**config.mk**
```make
export PLATFORM = ihp-sg13g2
export DESIGN_NAME = icache_direct
export DESIGN_NICKNAME = d
export VERILOG_FILES = /design/src/rtl/cpu_types_pkg.sv /design/src/rtl/icache_direct.sv
export SDC_FILE = /design/constraint.sdc
export NUM_CORES = 1
export LEC_CHECK = 0
export BUFFER_PORTS_ARGS = -buffer_cell sg13g2_buf_2
export CELL_PAD_IN_SITES_DETAIL_PLACEMENT = 0
export CELL_PAD_IN_SITES_GLOBAL_PLACEMENT = 1
export CORE_ASPECT_RATIO = 1.25
export CORE_UTILIZATION = 42
export DETAILED_ROUTE_END_ITERATION = 8
export PLACE_DENSITY_LB_ADDON = 0.3
export REMOVE_ABC_BUFFERS = 1
export SYNTH_ARGS = -nofsm -noshare
export SYNTH_HDL_FRONTEND = slang
export SYNTH_SLANG_ARGS = --single-unit
```
**constraint.sdc**
```tcl
create_clock -name CLK -period 2.32 [get_ports CLK]
set_input_delay 0.232 -clock CLK [delete_from_list [all_inputs] [get_ports CLK]]
set_output_delay 0.232 -clock CLK [all_outputs]
set_load 0.02 [all_outputs]
```
**src/rtl/cpu_types_pkg.sv**
```systemverilog
// Shared CPU types: machine word and the instruction-cache frame record.
package cpu_types_pkg;

    typedef logic [31:0] word_t;

    localparam int DEF_NFRAMES = 16;
    localparam int IDX_W       = 4;
    localparam int TAG_W       = 26;

    // Wide enough for the smallest legal cache (2 frames); narrower tags are zero-extended.
    localparam int FRAME_TAG_W = 29;

    typedef logic [FRAME_TAG_W-1:0] ftag_t;

    typedef struct packed {
        logic  valid;
        ftag_t tag;
        word_t data;
    } frame_t;

endpackage

```
**src/rtl/icache_direct.sv**
```systemverilog
// Direct-mapped, one-word-per-frame instruction cache with zero-cycle hits and a blocking fill.
module icache_direct
    import cpu_types_pkg::*;
#(
    parameter int NFRAMES = DEF_NFRAMES
)
(
    input  logic        CLK,
    input  logic        RST,
    input  logic        imemREN,
    input  logic [31:0] imemaddr,
    output logic        ihit,
    output logic [31:0] imemload,
    output logic        iREN,
    output logic [31:0] iaddr,
    input  logic        iwait,
    input  logic [31:0] iload
);

    localparam int IW = $clog2(NFRAMES);
    localparam int TW = 30 - IW;

    typedef enum logic {IDLE, FILL} state_t;

    state_t        state;
    state_t        next_state;
    frame_t        frames [NFRAMES];
    logic [29:0]   miss_waddr;

    logic [IW-1:0] req_idx;
    logic [TW-1:0] req_tag;
    logic [IW-1:0] fill_idx;
    logic [TW-1:0] fill_tag;
    frame_t        lookup;
    logic          tag_hit;
    logic          take_miss;
    logic          fill_done;
    logic          unused_ok;

    assign req_idx   = imemaddr[IW+1:2];
    assign req_tag   = imemaddr[31:IW+2];
    assign fill_idx  = miss_waddr[IW-1:0];
    assign fill_tag  = miss_waddr[29:IW];
    assign lookup    = frames[req_idx];
    assign tag_hit   = lookup.valid && (lookup.tag == ftag_t'(req_tag));
    assign unused_ok = ^imemaddr[1:0];

    always_comb begin
        next_state = state;
        ihit       = 1'b0;
        imemload   = '0;
        iREN       = 1'b0;
        iaddr      = '0;
        take_miss  = 1'b0;
        fill_done  = 1'b0;
        if (!RST) begin
            case (state)
                IDLE: begin
                    if (imemREN) begin
                        if (tag_hit) begin
                            ihit     = 1'b1;
                            imemload = lookup.data;
                        end else begin
                            take_miss  = 1'b1;
                            next_state = FILL;
                        end
                    end
                end
                FILL: begin
                    // The fill always finishes to the latched address, whatever the datapath does now.
                    iREN  = 1'b1;
                    iaddr = {miss_waddr, 2'b00};
                    if (!iwait) begin
                        fill_done  = 1'b1;
                        next_state = IDLE;
                    end
                end
                default: next_state = IDLE;
            endcase
        end
    end

    always_ff @(posedge CLK) begin
        if (RST) begin
            state      <= IDLE;
            miss_waddr <= '0;
            for (int unsigned i = 0; i < NFRAMES; i++) begin
                frames[i[IW-1:0]].valid <= 1'b0;
            end
        end else begin
            state <= next_state;
            if (take_miss) begin
                miss_waddr <= imemaddr[31:2];
            end
            if (fill_done) begin
                frames[fill_idx] <= '{valid: 1'b1, tag: ftag_t'(fill_tag), data: iload};
            end
        end
    end

endmodule

```
Yosys cells after proc, flatten, opt, wreduce, memory -nomap -nowiden --
Memory sizes are Yosys's and may differ from the RTL's. Index checks and enable logic that the tools add are counted.
Cells by class: eq/ne operators 1, reduce and logical (&&, ||, !) cells 2, multiplexer cells 29, bitwise operators 1
Operators with widths (number):
- 32-bit two-way mux | 6
- 59-bit two-way mux | 1
- 59-bit OR reduction | 1
- 29-bit by 26-bit equality test with 1-bit output | 1
- 1-bit two-way mux | 19
- 4-bit two-way mux | 1
- 2-bit two-way mux | 1
- 1-bit one-hot mux with 2 select lines | 1
- 1-bit logical AND | 1
- 1-bit NOT | 1
Word-level totals: memories kept 1, memory bits (writable) 944, flip-flop bits (word level) 31
Memories:
- frames | words 16, bits a word 59, read ports 1, clocked after Yosys merged registers in 0, write ports 16, line icache_direct.sv:27 | frame_t frames [NFRAMES];

Longest topological paths before layout --
Gate-level depths: netlist of the first run.
word-level depth 8, gate-level depth with buffers 15

Worst setup path after synthesis of the first run --
No wires, ideal clock.
path type input port to output port, from in imemaddr[4], to out imemload[10], data required time 2.088 ns, stages on the path 14, arrival time 1.753 ns, path slack 0.335 ns, buffers on the path 5, cells stage by stage buf_16 -> buf_16 -> buf_16 -> mux2_1 -> mux4_1 -> xor2_1 -> o21ai_1 -> nand2_2 -> or3_1 -> nor3_2 -> nand4_1 -> buf_4 -> buf_16 -> nor2b_2
Between the ends: longest elaborated chain between the ends 7
Ends and longest elaborated chain:
- from (decl) | line icache_direct.sv:11 | input logic [31:0] imemaddr,
- memory read 16 x 59 bit (*)
- 29-bit by 26-bit equality test with 1-bit output | line icache_direct.sv:45 | assign tag_hit = lookup.valid && (lookup.tag == ftag_t'(req_tag));
- 1-bit logical AND | line icache_direct.sv:45
- 32-bit two-way mux (*) | line icache_direct.sv:60 | if (tag_hit) begin
- 32-bit two-way mux (*) | line icache_direct.sv:59 | if (imemREN) begin
- 32-bit two-way mux (*) | line icache_direct.sv:57 | case (state)
- 32-bit two-way mux (*) | line icache_direct.sv:56 | if (!RST) begin
- to (decl) | line icache_direct.sv:13 | output logic [31:0] imemload,
Every way passes the cells marked *; elsewhere a longest branch is shown, timed or not.

Worst setup path after layout of the first run --
from in imemaddr[5], to out imemload[19]
The elaborated chain is that of the path after synthesis.

==> reports/results.env, run 1 <==
DRT_WL_TOTAL_UM=162000
SYNTHESIS.AREA_SQ_UM=83000
SETUP_REPAIR_AFTER_GLOBAL_ROUTING_MISSED_ITS_MARGIN='yes'
ROUTED_WIRE_LENGTH_PER_INSTANCE_UM=36.1
WORST_HOLD_PATH_STARTPOINT='iload[7]'
GRT-OVFL-TOTAL=0
NETLIST.AREA_LEADER.SHARE=0.576
SETUP_SLACK_NS=-0.333
WARNINGS_FROM_YOSYS=1
POST-DP-HPWL_UM=119000
LEAKAGE_nW=6630
WORSTSETUPENDPOINTTYPE='primary output'
YOSYS_REGISTER_BITS=975
YS_TYPES=38
FAILED_CHECKS='fanout limit, setup timing'
DIE_WIDTH_UM=433
DRT_ITER0_MARKERS=1015
TIMING_HOLD_VIOLATIONS_FINAL=0
FINAL-MAX-SLEW-VIOLATION-COUNT=0
SYNTH_SIMPLE_GATE_AREA_SHARE=0.0292
REPORT.FINAL.SETUP_VIOL=33
TIMING.HOLD.WORST.CLASS='primary input to flip-flop'
START_UTIL=0.422
PLACEMENT.SETUP.WORST_SLACK_NS=-0.473
FINAL_CELLS=4478
GRT_ANTENNA_BEFORE_REPAIR=2
CLOCK_TREE.HTREE_LEVEL_COUNT=5
DRC_VIOLATIONS_LEFT=0
FIRST_GLOBAL_VIAS=29200
WORST-SLEW-PIN-TRANSITION_NS=0.600
WIRE_LENGTH_OF_THE_FIRST_GLOBAL_ROUTING_PASS_UM=237000
GRT_START_MAX_NET_PINS=17
PLACEMENT.CELL_AREA_SQ_UM=93200
FP.COREAREA_SQ_UM=197000
CTS_ROOT_BUFFER='sg13g2_buf_16'
LAYOUT_CELL_SHARE_WITH_DRIVE_STRENGTH_BEYOND_1=0.120
MAX_FANOUT_VIOLATION_COUNT=1
MIN_PERIOD_NS=2.65
AREA.GROWTH.SYNTH_TO_FINAL_PCT=23.3
ANTENNA_LEFT=0
LAYOUT_FILLER_CELL_COUNT=10100
COMBINATIONAL_FAMILY_WITH_THE_MOST_AREA_AFTER_SYNTHESIS='multiplexers'
WORST_CLOCK_SKEW_NS=0.0168
SEQUENTIAL_ELEMENT_SHARE_OF_THE_SYNTHESIZED_AREA=0.576
WORST_SETUP_PATH_STARTPOINT='imemaddr[5]'
N_ANTENNA_CELL=0
POST-ROUTE-PERIOD-UTIL=1.14
CRITPATHLAUNCHTYPE='primary input'
POSTSYNTHAREAPERCELL_SQ_UM=28.2
PORT_BUFFERS=129
VDD_IR_DROP_MAX_mV=7.81
CLOCK_TRANSITION_AT_THE_REGISTERS_OF_THE_REPORTED_PATHS_NS=0.02
MULTI_INPUT_AREA_SQ_UM=31400
WORSTREG2REGSTART='frames[11][39]'
PATH_CLASS='primary input to primary output'
SYNTH.AREA.TOP_CELLS='sg13g2_dfrbpq_1 58%, sg13g2_mux2_1 21%, sg13g2_mux4_1 12%'
DIE_HEIGHT_UM=532
GRT_USAGE=0.0907
MAXCAP_VIOL_COUNT=0
TAPCELLCOUNT=0
POST_SYNTH_XOR_AREA_FRACTION=0.00437
AVGVIACOUNTPERCELL=5.85
WORST-ENDPOINT-REQUIRED_NS=2.09
TRITONCTS_NUM_SINKS=975
DIE_AREA_SQ_UM=230000
VIAS=26200
SYNTH.AREA.MUX_SHARE=0.337
POWER.DENSITY_nW_PER_UM2=423
SYNTH_COMPOUND_AREA_FRAC=0.00844
CRIT_PATH_MAX_FANOUT=8
FLOORPLAN.IO_PINS=134
MAX_FREQ_GHz=0.377
BUFFERS_FROM_CLOCK_ROOT_TO_SINK_AT_MOST=4
PLACEMENTROWS=131
SYNTHESIS.INSTANCES=2938
DR.PASS1.ITERS=5
INSERTION_DELAY_NS=0.42
TOTAL_POWER_mW=43.3
STATUS='finished with violations'
TRITONCTS.NUM_BUFFERS=171
ARRIVAL_NS=2.42
ROUTABILITYCONGESTION=0.466
CTS_TREE='built'
LAYOUT.AREA.SEQ_SQ_UM=47800
FINAL_CELL_AREA_SQ_UM=102000
PLACE_INST=4238
MAX-SLEW-MARGIN-REL=0.761
SYNTH_LARGEST_AREA_CELL='sg13g2_dfrbpq_1'
DESIGN.FINAL.NETS=4541
-- cell usage in the layout, fill, tap and decap left out, drive strengths merged, types with 9 or more instances in the layout --
cell type and n:
nand2 27, mux2 981, xnor2 16, nand2b 14, o21ai 37, nand3 42, a21o 19, buf 846
nor2b 46, nor2 25, nor3 19, dlygate4sd3 57, tiehi 975, inv 35, dfrbpq 975, nor4 9
xor2 9, and2 35, mux4 266, and4 12
-- power breakdown --
| group | internal [mW] | switching (mW) |
|---|---|---|
| logic | 1.42 | 0.962 |
| clock network | 11.1 | 5.39 |
| registers | 24.1 | 0.333 |
| total | 36.6 | 6.69 |
-- sequential cells by signal, summed over array words and instances (netlist names) --
signal,count
frames,944
miss_waddr,30
state,1
-- cells in the mapped netlist (all sizes together) --
library cell and number:
xor2 9, and3 4, and2 35, nand2 27
tiehi 1, a22oi 4, mux4 266, and4 12
o21ai 37, nand4 6, a21oi 4, nor2b 46
dfrbpq 975, inv 34, or3 1, or2 8
nand3 42, nor2 25, buf 339, tielo 1
a21o 19, nor4 9, a221oi 3, nand3b 1
nor3 19, nand2b 14, xnor2 16, mux2 981
-- through the flow --
stage / utilization / hold slack (ns) / TNS (ns)
finish: 0.521 / 0.0596 / -9.98
global route: 0.521 / 0.00576 / -17.54
CTS: 0.520 / 0.00176 / -12.66
detailed placement: 0.474 / 0.307 / -22.71
global placement: 0.474 / 0.306 / -23.26
floorplan: - / 0.286 / -1454.73
-- area by class of cell --
class / instances / share of cell area
multi-input cells: 1588 / 0.307
tie cells: 977 / 0.0693
clock inverters: 1 / 0.0000532
clock buffers: 177 / 0.0784
flip-flops and latches: 975 / 0.467
inverters: 34 / 0.00184
repair buffers: 726 / 0.0766
-- worst paths after layout --
check	to	slack, ns	cells after the start
setup / recovery	imemload[19]	-0.33	15
hold / removal	frames[3][7]	0.06	2
setup reg to reg	miss_waddr[1]	0.30	12
hold reg to reg	frames[7][58]	0.31	1
-- timing repair --
action                                 4_1_cts  5_1_grt
setup buffers                                3        2
endpoints found under the hold margin       86        7
resized for setup                           11       10
setup endpoints to repair                   33       33
cloned                                       0        0
hold buffers                                53        4
pin swaps                                    4        1
-- critical path, cell delays in order --
cell and delay [ns]:
sg13g2_buf_2 0.16, sg13g2_buf_4 0.19, sg13g2_buf_1 0.20, sg13g2_mux4_1 0.18, sg13g2_mux2_1 0.12, sg13g2_mux2_1 0.13
sg13g2_a22oi_1 0.18, sg13g2_buf_8 0.13, sg13g2_and4_1 0.15, sg13g2_nand4_1 0.22, sg13g2_buf_8 0.17, sg13g2_buf_4 0.10
sg13g2_buf_16 0.08, sg13g2_nor2b_2 0.04, sg13g2_buf_2 0.10
-- metal layers --
layer,wire (um),up-vias,track usage
Metal2,86300,12100,0.216
Metal5,0,-,0
Metal4,1070,0,0
Metal3,74200,154,0.153
Metal1,-,13900,-
-- logic make-up after synthesis --
logic type | after synthesis
mux | 1247
buf+inv | 373
other cells | 2
simple gates | 249
compound gates | 67
xor+xnor | 25
flops | 975
No activity file was read; power rests on OpenSTA's default activity.
==> run 2: changes to the inputs <==
--- a/config.mk
+++ b/config.mk
@@ -5,7 +5,7 @@
 export SDC_FILE = /design/constraint.sdc
 export NUM_CORES = 1
 export LEC_CHECK = 0
-export BUFFER_PORTS_ARGS = -buffer_cell sg13g2_buf_2
+export BUFFER_PORTS_ARGS = -buffer_cell sg13g2_buf_4
 export CELL_PAD_IN_SITES_DETAIL_PLACEMENT = 0
 export CELL_PAD_IN_SITES_GLOBAL_PLACEMENT = 1
 export CORE_ASPECT_RATIO = 1.25
==> reports/results.env, run 2 (synthesized netlist as in run 1, its figures left out) <==
TIMING.HOLD.WORST.CLASS='primary input to flip-flop'
FINAL_COMMON_CELL='sg13g2_mux2_1'
WORST_R2R_PATH_DEPTH=18
INSERTION_DELAY_NS=0.42
SETUP_REPAIR_AFTER_GLOBAL_ROUTING_MISSED_ITS_MARGIN='yes'
FINAL_CELL_AREA_SQ_UM=103000
DESIGN.FINAL.NETS=4546
AREA.GROWTH.SYNTH_TO_FINAL_PCT=24.7
STATUS='finished with violations'
WORST_HOLD_PATH_STARTPOINT='RST'
DRC_VIOLATIONS_LEFT=0
N_ANTENNA_CELL=0
GRT-OVFL-TOTAL=0
CRIT_PATH_MAX_FANOUT=6
GRT-BUSIEST-LAYER='Metal2'
LARGEST_REGISTER='frames'
WORST-ENDPOINT-REQUIRED_NS=2.09
CRITPATHLAUNCHTYPE='primary input'
PATH_CLASS='primary input to primary output'
FIRST_GLOBAL_VIAS=29300
AVGVIACOUNTPERCELL=5.84
WORSTSETUPENDPOINTTYPE='primary output'
FP.COREAREA_SQ_UM=197000
LAYOUT_FILLER_CELL_COUNT=10000
PLACEMENTROWS=131
LARGEST_REGISTER_FF_COUNT=944
WORST-SLEW-PIN-TRANSITION_NS=0.472
BUFFERS_FROM_CLOCK_ROOT_TO_SINK_AT_MOST=4
START_UTIL=0.422
POST-DP-HPWL_UM=120000
TRITONCTS_NUM_SINKS=975
GRT_START_MAX_NET_PINS=17
TIMING_HOLD_VIOLATIONS_FINAL=0
DIE_AREA_SQ_UM=230000
CTS_TREE='built'
TAPCELLCOUNT=0
LAYOUT_CELL_SHARE_WITH_DRIVE_STRENGTH_BEYOND_1=0.123
TOP_REGS='frames (944), miss_waddr (30), state (1)'
FLOORPLAN.IO_PINS=134
FAILED_CHECKS='fanout limit, setup timing'
GRT_USAGE=0.0906
CRITICAL_PATH.REG2REG.ENDPOINT='miss_waddr[3]'
DR.PASS1.ITERS=5
MAX_FANOUT_VIOLATION_COUNT=1
ANTENNA_LEFT=0
WORSTREG2REGSTART='frames[11][44]'
MAX-SLEW-MARGIN-REL=0.812
CLOCK_TRANSITION_AT_THE_REGISTERS_OF_THE_REPORTED_PATHS_NS=0.02
ROUTED_WIRE_LENGTH_PER_INSTANCE_UM=36.0
DIE_HEIGHT_UM=532
PLACEMENT.CELL_AREA_SQ_UM=93600
CTS_ROOT_BUFFER='sg13g2_buf_16'
R2R_SETUP_SLACK_NS=0.19
DIE_WIDTH_UM=433
REPORT.FINAL.SETUP_VIOL=33
POWER.DENSITY_nW_PER_UM2=418
MAX_FREQ_GHz=0.385
GRT_USE_METAL3=0.153
POST-ROUTE-PERIOD-UTIL=1.12
LEAKAGE_nW=6610
VIAS=26200
DRT_ITER0_MARKERS=874
TRITONCTS.NUM_BUFFERS=171
WIRE_LENGTH_OF_THE_FIRST_GLOBAL_ROUTING_PASS_UM=237000
WHS_ENDPOINT='frames[3][58]'
GRT_ANTENNA_BEFORE_REPAIR=1
CLOCK_TREE.HTREE_LEVEL_COUNT=5
MOST-COMMON-LAYOUT-CELLS='981 x sg13g2_mux2_1, 975 x sg13g2_tiehi, 969 x sg13g2_dfrbpq_1'
METAL4_RESOURCE_USE_GR=0.00104
DRT_WL_TOTAL_UM=162000
PORT_BUFFERS=129
MIN_PERIOD_NS=2.60
HOLDPATHSTAGES=3
MAXCAP_VIOL_COUNT=0
SETUP_SLACK_NS=-0.278
ARRIVAL_NS=2.37
PLACE_INST=4229
FINAL-MAX-SLEW-VIOLATION-COUNT=0
VDD_IR_DROP_MAX_mV=7.80
ROUTABILITYCONGESTION=0.478
GRT_UTIL_METAL2=0.214
WORST_CLOCK_SKEW_NS=0.0247
FINAL_CELLS=4483
run 2: changes by cell type in the layout (fill, tap and decap cells not counted), moves of 3 or more:
cell             delta
sg13g2_buf_2      -115
sg13g2_buf_16       +3
sg13g2_buf_8       +28
sg13g2_nor3_1       -3
sg13g2_buf_4       +88
sg13g2_dfrbpq_1     -4
sg13g2_dfrbpq_2     +4
sg13g2_nor3_2       +3
run 2: per-stage QoR:
step	power, mW	hold slack, ns	utilization	TNS (ns)	setup slack, ns
3_3_place_gp	26.9	0.300	0.476	-31.88	-0.721
5_1_grt	44.3	0.0369	0.526	-15.42	-0.520
4_1_cts	43.4	0.0392	0.526	-12.34	-0.315
3_5_place_dp	26.9	0.305	0.476	-35.20	-0.765
2_1_floorplan	25.9	0.286	-	-1454.73	-2.26
6_report	43.2	0.119	0.526	-7.46	-0.278
run 2: timing repair:
| action | in CTS | in global routing |
|---|---|---|
| endpoints found under the setup margin | 33 | 64 |
| endpoints found under the hold margin | 102 | 0 |
| cloned | 0 | 0 |
| hold buffers | 57 | 0 |
| gates resized for setup | 74 | 14 |
| setup buffers | 23 | 6 |
| pin swaps | 13 | 7 |
run 2: layout make-up:
class / count / area (sq um) / area share
clock buffers: 177 / 8030 / 0.0776
flip-flops and latches: 975 / 47800 / 0.462
inverters: 34 / 192 / 0.00186
tie cells: 977 / 7090 / 0.0685
clock inverters: 1 / 5.44 / 0.0000526
repair buffers: 731 / 8880 / 0.0859
multi-input cells: 1588 / 31500 / 0.304
run 2: worst max path at each step:
stage / to / slack [ns] / start / depth (start not counted)
2_1_floorplan: frames[12][0] / -2.26 / RST / 5
3_3_place_gp: imemload[28] / -0.72 / imemaddr[4] / 15
3_5_place_dp: imemload[28] / -0.76 / imemaddr[3] / 16
4_1_cts: imemload[28] / -0.32 / frames[9][43] / 15
5_1_grt: imemload[28] / -0.52 / frames[13][35] / 13
6_report: imemload[28] / -0.28 / imemaddr[5] / 16
run 2: worst max-delay path, cell delays in order:
cell and delay (ns):
sg13g2_buf_4 0.15, sg13g2_buf_1 0.15, sg13g2_buf_2 0.16, sg13g2_buf_1 0.16, sg13g2_mux4_1 0.16, sg13g2_mux4_1 0.20, sg13g2_xnor2_1 0.13, sg13g2_buf_2 0.13
sg13g2_and4_1 0.18, sg13g2_nand4_1 0.14, sg13g2_buf_2 0.13, sg13g2_buf_8 0.10, sg13g2_buf_16 0.09, sg13g2_buf_16 0.07, sg13g2_nor2b_2 0.07, sg13g2_buf_8 0.09
run 2: power breakdown:
group	switching, mW	internal, mW
registers	0.330	24.1
clock network	5.32	11.1
logic	0.979	1.46
run 2: metal layers:
metal / wire (um) / vias to the layer above
Metal1: - / 13900
Metal2: 85400 / 12100
Metal3: 74700 / 172
Metal4: 1450 / 4
Metal5: 18 / -
==> run 3: changes to the inputs <==
--- a/config.mk
+++ b/config.mk
@@ -8,7 +8,6 @@
 export BUFFER_PORTS_ARGS = -buffer_cell sg13g2_buf_4
 export CELL_PAD_IN_SITES_DETAIL_PLACEMENT = 0
 export CELL_PAD_IN_SITES_GLOBAL_PLACEMENT = 1
-export CORE_ASPECT_RATIO = 1.25
 export CORE_UTILIZATION = 42
 export DETAILED_ROUTE_END_ITERATION = 8
 export PLACE_DENSITY_LB_ADDON = 0.3
==> reports/results.env, run 3 (synthesized netlist as in run 1, its figures left out) <==
STATUS='finished with violations'
FAILED_CHECKS='fanout limit, setup timing'
CRITICAL_PATH.REG2REG.ENDPOINT='miss_waddr[26]'
WORST-SLEW-PIN-TRANSITION_NS=0.528
POWER.DENSITY_nW_PER_UM2=419
R2R_SETUP_SLACK_NS=0.32
CRITPATHLAUNCHTYPE='primary input'
GRT_ANTENNA_BEFORE_REPAIR=0
TAPCELLCOUNT=0
WORST-ENDPOINT-REQUIRED_NS=2.09
FINALHOLDWORSTSLACK_NS=0.146
WIRE_LENGTH_OF_THE_FIRST_GLOBAL_ROUTING_PASS_UM=237000
INSERTION_DELAY_NS=0.41
LARGEST_REGISTER='frames'
DESIGN.FINAL.NETS=4535
LARGEST_REGISTER_FF_COUNT=944
ANTENNA_LEFT=0
TRITONCTS_NUM_SINKS=975
DRC_VIOLATIONS_LEFT=0
PLACEMENT.CELL_AREA_SQ_UM=94000
FP.COREAREA_SQ_UM=196000
PLACEMENT.SETUP.WORST_SLACK_NS=-0.896
BUFFERS_FROM_CLOCK_ROOT_TO_SINK_AT_MOST=4
WORST_HOLD_PATH_STARTPOINT='RST'
POST-DP-HPWL_UM=119000
WL_METAL4_UM=950
AREA.GROWTH.SYNTH_TO_FINAL_PCT=24.4
MAX-SLEW-MARGIN-REL=0.789
FINAL-MAX-SLEW-VIOLATION-COUNT=0
CTS_ROOT_BUFFER='sg13g2_buf_16'
FINAL_CELL_AREA_SQ_UM=103000
AVGVIACOUNTPERCELL=5.84
SETUP_SLACK_NS=-0.203
DRT_ITER0_MARKERS=1010
PORT_BUFFERS=129
MIN_PERIOD_NS=2.52
CELL_OCCURRING_MOST_OFTEN_ALONG_THE_WORST_TIMING_PATH='sg13g2_buf_1'
POST-ROUTE-PERIOD-UTIL=1.09
GRT_USAGE=0.0902
CP_SLOWEST_STAGE_DELAY_NS=0.32
TOTAL_POWER_mW=43.2
CRITICAL_PATH_BUF_INV_COUNT=8
LEAKAGE_nW=6610
MAXCAP_VIOL_COUNT=0
CLOCK_TREE.HTREE_LEVEL_COUNT=5
TIMING.CRITICAL_PATH.SLOWEST_STAGE_CELL='sg13g2_buf_1'
LAYOUT_FILLER_CELL_COUNT=9992
FINAL_CELLS=4472
PATH_CLASS='primary input to primary output'
SETUP_TNS_NS=-5.60
ARRIVAL_NS=2.29
CTS_TREE='built'
DR.PASS1.ITERS=4
VIAS=26100
PLACE_INST=4235
FINAL_CORE_UTIL=0.526
TIMING_HOLD_VIOLATIONS_FINAL=0
TRITONCTS.NUM_BUFFERS=171
ROUTEDLENGTHMETAL2_UM=82600
GRT_START_MAX_NET_PINS=17
CRIT_PATH_MAX_FANOUT=7
MOST-COMMON-LAYOUT-CELLS='980 x sg13g2_mux2_1, 975 x sg13g2_tiehi, 972 x sg13g2_dfrbpq_1'
MAX_FREQ_GHz=0.396
CRITICAL-PATH-TOP-DELAY-FAMILY='buffers and inverters'
START_UTIL=0.423
DIE_AREA_SQ_UM=230000
MAX_FANOUT_VIOLATION_COUNT=1
WORST_CLOCK_SKEW_NS=0.0139
REPORT.FINAL.SETUP_VIOL=33
GRT-OVFL-TOTAL=0
SETUP_REPAIR_AFTER_GLOBAL_ROUTING_MISSED_ITS_MARGIN='yes'
TIMING.HOLD.WORST.CLASS='primary input to flip-flop'
LAYOUT_CELL_SHARE_WITH_DRIVE_STRENGTH_BEYOND_1=0.126
DRT_WL_TOTAL_UM=161000
ROUTED_WIRE_LENGTH_PER_INSTANCE_UM=36.1
WORSTREG2REGSTART='frames[12][47]'
VDD_IR_DROP_MAX_mV=5.52
ROUTABILITYCONGESTION=0.459
N_ANTENNA_CELL=0
HOLDPATHSTAGES=4
DIE_HEIGHT_UM=480
CLOCK_TRANSITION_AT_THE_REGISTERS_OF_THE_REPORTED_PATHS_NS=0.02
FLOORPLAN.IO_PINS=134
HIGHEST_LAYER='Metal4'
WORSTSETUPENDPOINTTYPE='primary output'
WHS_ENDPOINT='miss_waddr[10]'
DIE_WIDTH_UM=480
WORST_R2R_PATH_DEPTH=13
TOP_REGS='frames (944), miss_waddr (30), state (1)'
ROUTED-WL-METAL3_UM=77800
TIMING.CRITICAL_PATH.CELLS='buf_4, buf_16, buf_4, buf_8, buf_1, buf_1, buf_1, mux4_1, mux4_1, nor2b_2, buf_8'
FINAL_COMMON_CELL='sg13g2_mux2_1'
FIRST_GLOBAL_VIAS=29300
PLACEMENTROWS=117
==> run 3: cell count changes in the layout (fill, tap and decap cells not counted), sizes merged <==
cell and delta:
buf -9, dlygate4sd3 -2
==> run 3: how the worst max path moves through the flow <==
| stage | from | end | slack [ns] | cells past startpoint |
|---|---|---|---|---|
| after global routing | frames[15][56] | imemload[7] | -0.38 | 13 |
| after floorplan | RST | frames[12][0] | -2.26 | 5 |
| after detailed placement | imemaddr[4] | imemload[11] | -0.90 | 15 |
| final | imemaddr[4] | imemload[12] | -0.20 | 11 |
| after global placement | imemaddr[4] | imemload[22] | -0.90 | 15 |
| after CTS | frames[15][56] | imemload[25] | -0.33 | 13 |
==> run 3: metal layers <==
layer   vias up  track usage
Metal5        -            0
Metal4        0     0.000216
Metal3      143        0.159
Metal2    12100        0.205
Metal1    13900            -
==> run 3: report_power, final <==
group / internal, mW / switching [mW]
registers: 24.1 / 0.343
logic: 1.44 / 0.965
clock network: 11.1 / 5.34
total: 36.6 / 6.65
==> run 3: repair_timing <==
item,in CTS,in global routing
setup buffers,4,1
setup endpoints to repair,33,33
hold endpoints to repair,90,0
hold buffers,55,0
pin swaps,4,5
gates resized for setup,18,8
==> run 3: worst min-delay path: stages <==
cell	delay, ns
sg13g2_buf_4	0.08
sg13g2_nor2_1	0.10
sg13g2_nand3_1	0.07
sg13g2_o21ai_1	0.04
==> run 3: final cells by class <==
class                      instances  area (sq um)  share of cell area
clock buffer                     177          8030              0.0778
clock inverter                     1          5.44           0.0000527
inverter                          34           187             0.00181
multi-input combinational       1588         31400               0.304
sequential                       975         47800               0.463
tie                              977          7090              0.0687
timing repair buffer             720          8710              0.0844
